`src/rtl/multicycle_adder.sv`:
```
// multicycle_adder: WIDTH-bit adder/subtractor that works CHUNK bits per clock,
// keeping the inter-chunk carry in a register, with a start/busy/done handshake.
// Subtraction is done as A + ~B + ~cin, so cout reads as "no borrow" in sub mode.
module multicycle_adder #(
  parameter int WIDTH = 16,
  parameter int CHUNK = 4
) (
  input  logic             clk_i,
  input  logic             reset_i,
  input  logic             start_i,
  input  logic             sub_i,
  input  logic [WIDTH-1:0] a_i,
  input  logic [WIDTH-1:0] b_i,
  input  logic             cin_i,
  output logic             busy_o,
  output logic             done_o,
  output logic [WIDTH-1:0] s_o,
  output logic             cout_o,
  output logic             ovf_o
);

  localparam int NCHUNK = WIDTH / CHUNK;
  localparam int CW = (NCHUNK > 1) ? $clog2(NCHUNK) : 1;
  localparam logic [CW-1:0] LAST_CHUNK = CW'(NCHUNK - 1);

  // A chunk size that does not tile the word would leave result bits unwritten.
  if (CHUNK < 1 || (WIDTH % CHUNK) != 0) begin : gChunkCheck
    $error("multicycle_adder: CHUNK (%0d) must divide WIDTH (%0d) exactly", CHUNK, WIDTH);
  end

  typedef enum logic [1:0] {
    IDLE = 2'd0,
    RUN  = 2'd1,
    DONE = 2'd2
  } state_e;

  state_e           state_q;
  logic [WIDTH-1:0] opA_q;
  logic [WIDTH-1:0] opB_q;
  logic [WIDTH-1:0] sum_q;
  logic             carry_q;
  logic [CW-1:0]    chunkIdx_q;
  logic             busy_q;
  logic             done_q;
  logic             cout_q;
  logic             ovf_q;

  logic [CHUNK-1:0] aChunk;
  logic [CHUNK-1:0] bChunk;
  logic [CHUNK:0]   chunkSum_d;
  logic             msbCarryIn_d;

  // Add the current slice of the latched operands plus the held carry.
  always_comb begin
    aChunk       = opA_q[int'(chunkIdx_q) * CHUNK +: CHUNK];
    bChunk       = opB_q[int'(chunkIdx_q) * CHUNK +: CHUNK];
    chunkSum_d   = {1'b0, aChunk} + {1'b0, bChunk} + {{CHUNK{1'b0}}, carry_q};
    // Carry into the top bit of the slice, recovered from the sum bit itself.
    msbCarryIn_d = aChunk[CHUNK-1] ^ bChunk[CHUNK-1] ^ chunkSum_d[CHUNK-1];
  end

  // Control FSM and datapath registers; reset clears everything, even mid-run.
  always_ff @(posedge clk_i) begin
    if (reset_i) begin
      state_q    <= IDLE;
      opA_q      <= '0;
      opB_q      <= '0;
      carry_q    <= 1'b0;
      chunkIdx_q <= '0;
      sum_q      <= '0;
      cout_q     <= 1'b0;
      ovf_q      <= 1'b0;
      busy_q     <= 1'b0;
      done_q     <= 1'b0;
    end else begin
      case (state_q)
        IDLE, DONE: begin
          done_q <= 1'b0;
          if (start_i) begin
            opA_q      <= a_i;
            opB_q      <= sub_i ? ~b_i : b_i;
            carry_q    <= sub_i ? ~cin_i : cin_i;
            chunkIdx_q <= '0;
            sum_q      <= '0;
            busy_q     <= 1'b1;
            state_q    <= RUN;
          end else begin
            state_q <= IDLE;
          end
        end
        RUN: begin
          sum_q[int'(chunkIdx_q) * CHUNK +: CHUNK] <= chunkSum_d[CHUNK-1:0];
          carry_q    <= chunkSum_d[CHUNK];
          chunkIdx_q <= chunkIdx_q + CW'(1);
          if (chunkIdx_q == LAST_CHUNK) begin
            cout_q  <= chunkSum_d[CHUNK];
            ovf_q   <= msbCarryIn_d ^ chunkSum_d[CHUNK];
            busy_q  <= 1'b0;
            done_q  <= 1'b1;
            state_q <= DONE;
          end
        end
        default: begin
          state_q <= IDLE;
          busy_q  <= 1'b0;
          done_q  <= 1'b0;
        end
      endcase
    end
  end

  assign busy_o = busy_q;
  assign done_o = done_q;
  assign s_o    = sum_q;
  assign cout_o = cout_q;
  assign ovf_o  = ovf_q;

endmodule

```
`config.mk`:
```
export PLATFORM = asap7
export DESIGN_NAME = multicycle_adder
export DESIGN_NICKNAME = d
export VERILOG_FILES = /design/src/rtl/multicycle_adder.sv
export SDC_FILE = /design/constraint.sdc
export NUM_CORES = 1
export LEC_CHECK = 0
export BUFFER_PORTS_ARGS = -buffer_cell BUFx2_ASAP7_75t_R
export CORE_MARGIN = 2
export CORE_UTILIZATION = 40
export CORNER = BC
export DETAILED_ROUTE_END_ITERATION = 6
export HOLD_SLACK_MARGIN = 10.0
export SYNTH_ARGS = -nofsm -noshare
export SYNTH_HDL_FRONTEND = slang
export SYNTH_SLANG_ARGS = --single-unit
```
`constraint.sdc`:
```
# times in ps, capacitances in fF
create_clock -name clk_i -period 365 [get_ports clk_i]
set_input_delay 0 -clock clk_i [delete_from_list [all_inputs] [get_ports clk_i]]
set_output_delay 0 -clock clk_i [all_outputs]
set_load 1 [all_outputs]
```
==> metrics.md <==
| Metric | Value |
|---|---|
| Clk buf depth | 2 |
| Sequential-to-total area share from yosys stat | 0.3476 |
| Post-CTS Resized | 0 |
| Die Width | approximately 15 µm |
| CP Max Fanout | 11 |
| Netlist area before placement | approximately 48 µm² |
| Clk_skew | between 3 and 4 ps |
| Post-route cell area | 61.85 µm² |
| First-pass GRT wire length | ~1700 µm |
| WP data required | between 400 and 500 ps |
| Setup violations, final | 0 |
| RSZ-0062 raised after global routing | false |
| Remaining antenna violation count | 0 |
| Vias after detailed routing | ~3600 |
| Post-synthesis cell type count | 40 |
| Clk Latency, worst-skew pair | between 40 and 50 ps |
| Crit. End Element | register |
| Initial DRC count | 73 |
| Largest net degree at the start of global routing | between 40 and 50 |
| Avg WL per Cell | 1.733 µm |
| Final Hold Fails | 0 |
| Gr ovfl total | 0 |
| CP Class | register to register |
| Synth Warn # | 1 |
| Worst slew pin tran | around 180 ps |
| Peak supply drop | about 3700 µV |
| Period utilization | 0.8225 |
| Synthesis-to-layout area growth | 29.33% |
| Synth area leaders | DFFHQNx1, OA211x2, NAND2x1 |
| TritonCTS Buffers | 9 |
| Post-synth top area cell | DFFHQNx1 |
| MaxCap Viol Count | 0 |
| Diodes inserted | 0 |
| DR vias/cell | between 6 and 7 |
| Pwr Density | roughly 11000 nW/µm² |
| Area after DPL | about 53 µm² |
| DRC | 0 |
| Synth top area share | 0.3476 |
| Syn_area_per_cell | 0.1351 µm² |
| Die area | 223.0 µm² |
| CP startpoint kind | register |
| Placer Congestion | 0.5508 |
| H-tree levels | 3 |
| IO Pins | 57 |
| Post-detailed-routing wire length | between 1000 and 1500 µm |
| Syn Inst Count | about 350 |
| Max-slew violations | 0 |
| Starting density of the core | 0.4184 |
| Die Span Y | 14.93 µm |
| TritonCTS sink count | 57 |
| Clock-pin slew on the worst setup and hold paths | around 15 ps |
| Post-layout minimum cycle time | 300.2 ps |
| First drt pass iteration count | 4 |
| Leak pwr | 39.19 nW |
| Max Freq | between 3 and 4 GHz |
| PortBufs | 56 |
| Status | completed |
| Total Neg Setup Slack | 0 ps |
| Site Rows | 39 |
| Vias in the first global route | about 3500 |
| Share of layout cells above drive strength 1 | 0.5740 |
| Worst hold path class | primary input to register |
| Max_slew headroom | 0.4513 |
| Detailed Place HPWL | 721.4 µm |
| Syn_nets | between 300 and 400 |
| Nets | ~540 |
| Worst EP arrival | approximately 340 ps |
| TritonCTS clock tree | built |
| GRT Overall Usage | 0.05552 |
| Root Buffer | BUFx4 |
| Seq cells post-synth | 57 |
| Postcts setup bufs | 0 |
| Core area | between 100 and 150 µm² |
==> final timing paths <==
| check | start | to | slack [ps] | cells after the start |
|---|---|---|---|---|
| max | chunkIdx_q[0] | s_o[13] | 65 | 9 |
| min | start_i | busy_o | 12 | 5 |
| max reg2reg | chunkIdx_q[0] | s_o[13] | 65 | 9 |
| min reg2reg | done_o | done_o | 42 | 1 |
==> Yosys cell counts <==
| library cell | count |
|---|---|
| OR3x1 | 15 |
| INVx3 | 1 |
| AND2x2 | 19 |
| INVx2 | 1 |
| AND2x4 | 2 |
| AO33x2 | 4 |
| OR3x4 | 1 |
| DFFHQNx1 | 57 |
| XOR2x2 | 13 |
| AO211x2 | 8 |
| AOI22x1 | 1 |
| AOI21x1 | 9 |
| AO221x1 | 3 |
| OA31x2 | 4 |
| XNOR2x1 | 1 |
| OAI22x1 | 1 |
| OR3x2 | 1 |
| OA21x2 | 6 |
| AOI211x1 | 10 |
| AND4x2 | 1 |
| FAx1 | 2 |
| BUFx6f | 2 |
| NOR2x1 | 16 |
| AO21x2 | 2 |
| BUFx2 | 19 |
| OR4x1 | 3 |
| OA211x2 | 37 |
| BUFx12f | 1 |
| AO21x1 | 9 |
| BUFx3 | 1 |
| AND4x1 | 2 |
| NAND2x1 | 45 |
| AO32x1 | 1 |
| XNOR2x2 | 4 |
| BUFx8 | 1 |
| OR2x2 | 7 |
| AND3x1 | 8 |
| MAJx2 | 2 |
| INVx1 | 32 |
| OAI21x1 | 2 |
==> worst max-delay path, stage by stage (launching register included) <==
cell,delay [ps]
DFFHQNx1,57
BUFx3,29
INVx3,9
AO21x1,15
OA21x2,19
FAx1,26
INVx1,21
FAx1,78
AO21x1,30
AND2x2,14
==> layout by cell type (no fill, tap or decap), drive strengths merged, types with 3 or more instances in the layout <==
cell type and n:
AO33 4, AOI21 9, OA21 6, AO221 3, AO211 8, OA211 37, AND2 21, OR3 17
AOI211 10, OR4 3, OA31 4, XOR2 13, DFFHQN 57, INV 36, BUF 175, NAND2 45
OR2 7, XNOR2 5, AND4 3, AND3 8, NOR2 16, AO21 11
==> through the flow <==
step | setup WS (ps) | hold slack [ps] | util | power, mW | instances
2_1_floorplan | 77.44 | 11.08 | - | 0.4223 | 354
3_3_place_gp | 61.87 | 22.61 | 0.4596 | 0.4430 | 469
3_5_place_dp | 58.58 | 22.59 | 0.4596 | 0.4438 | 469
4_1_cts | 63.22 | 10.39 | 0.5411 | 0.6861 | 585
5_1_grt | 54.41 | 10.61 | 0.5411 | 0.7043 | 585
6_report | 64.77 | 11.77 | 0.5411 | 0.6849 | 585
==> state kept, by name, indices dropped and copies added (netlist names) <==
signal and count:
opB_q 16, state_q 2, busy_o 1, carry_q 1
chunkIdx_q 2, cout_o 1, s_o 16, done_o 1
opA_q 16, ovf_o 1
==> final cells by class <==
cell class / instances / area [µm²]
fill: 627 / 52.44
multi-input combinational: 239 / 27.53
sequential: 57 / 16.62
timing repair buffer: 161 / 11.87
tap: 78 / 2.274
clock buffer: 14 / 1.852
inverter: 34 / 1.531
clock inverter: 2 / 0.1750
==> repair_timing <==
action,CTS,global route
setup endpoints to repair,0,0
hold buffers,100,0
endpoints found under the hold margin,53,0
==> cell families (layout without fill, tap and decap cells) <==
group                    after synthesis  in the layout  synth area share
AO/OA/AOI/OAI                         97             97            0.2744
adder cells (fa/ha/maj)                4              4           0.01402
AND/OR/NAND/NOR                      120            120            0.2253
flip-flops                            57             57            0.3476
XOR/XNOR                              18             18           0.06067
buffers and inverters                 58            211           0.07805
==> routing by layer <==
metal / routed length, µm / global-route usage / share of wire
M3: 484 / 0.1076 / 0.48
M7: 0 / 0 / 0
M2: 429 / 0.1207 / 0.42
M4: 63 / 0.02312 / 0.062
M6: 0 / 0 / 0
M5: 37 / 0.01937 / 0.036
==> where the power goes <==
part           total [mW]  switching [mW]  leakage, nW  internal [mW]
Sequential          0.270          0.0139         9.25          0.256
Clock               0.224          0.0935         1.67          0.130
Combinational       0.191          0.0887         28.3          0.103
No activity file was read; power rests on OpenSTA's default activity.
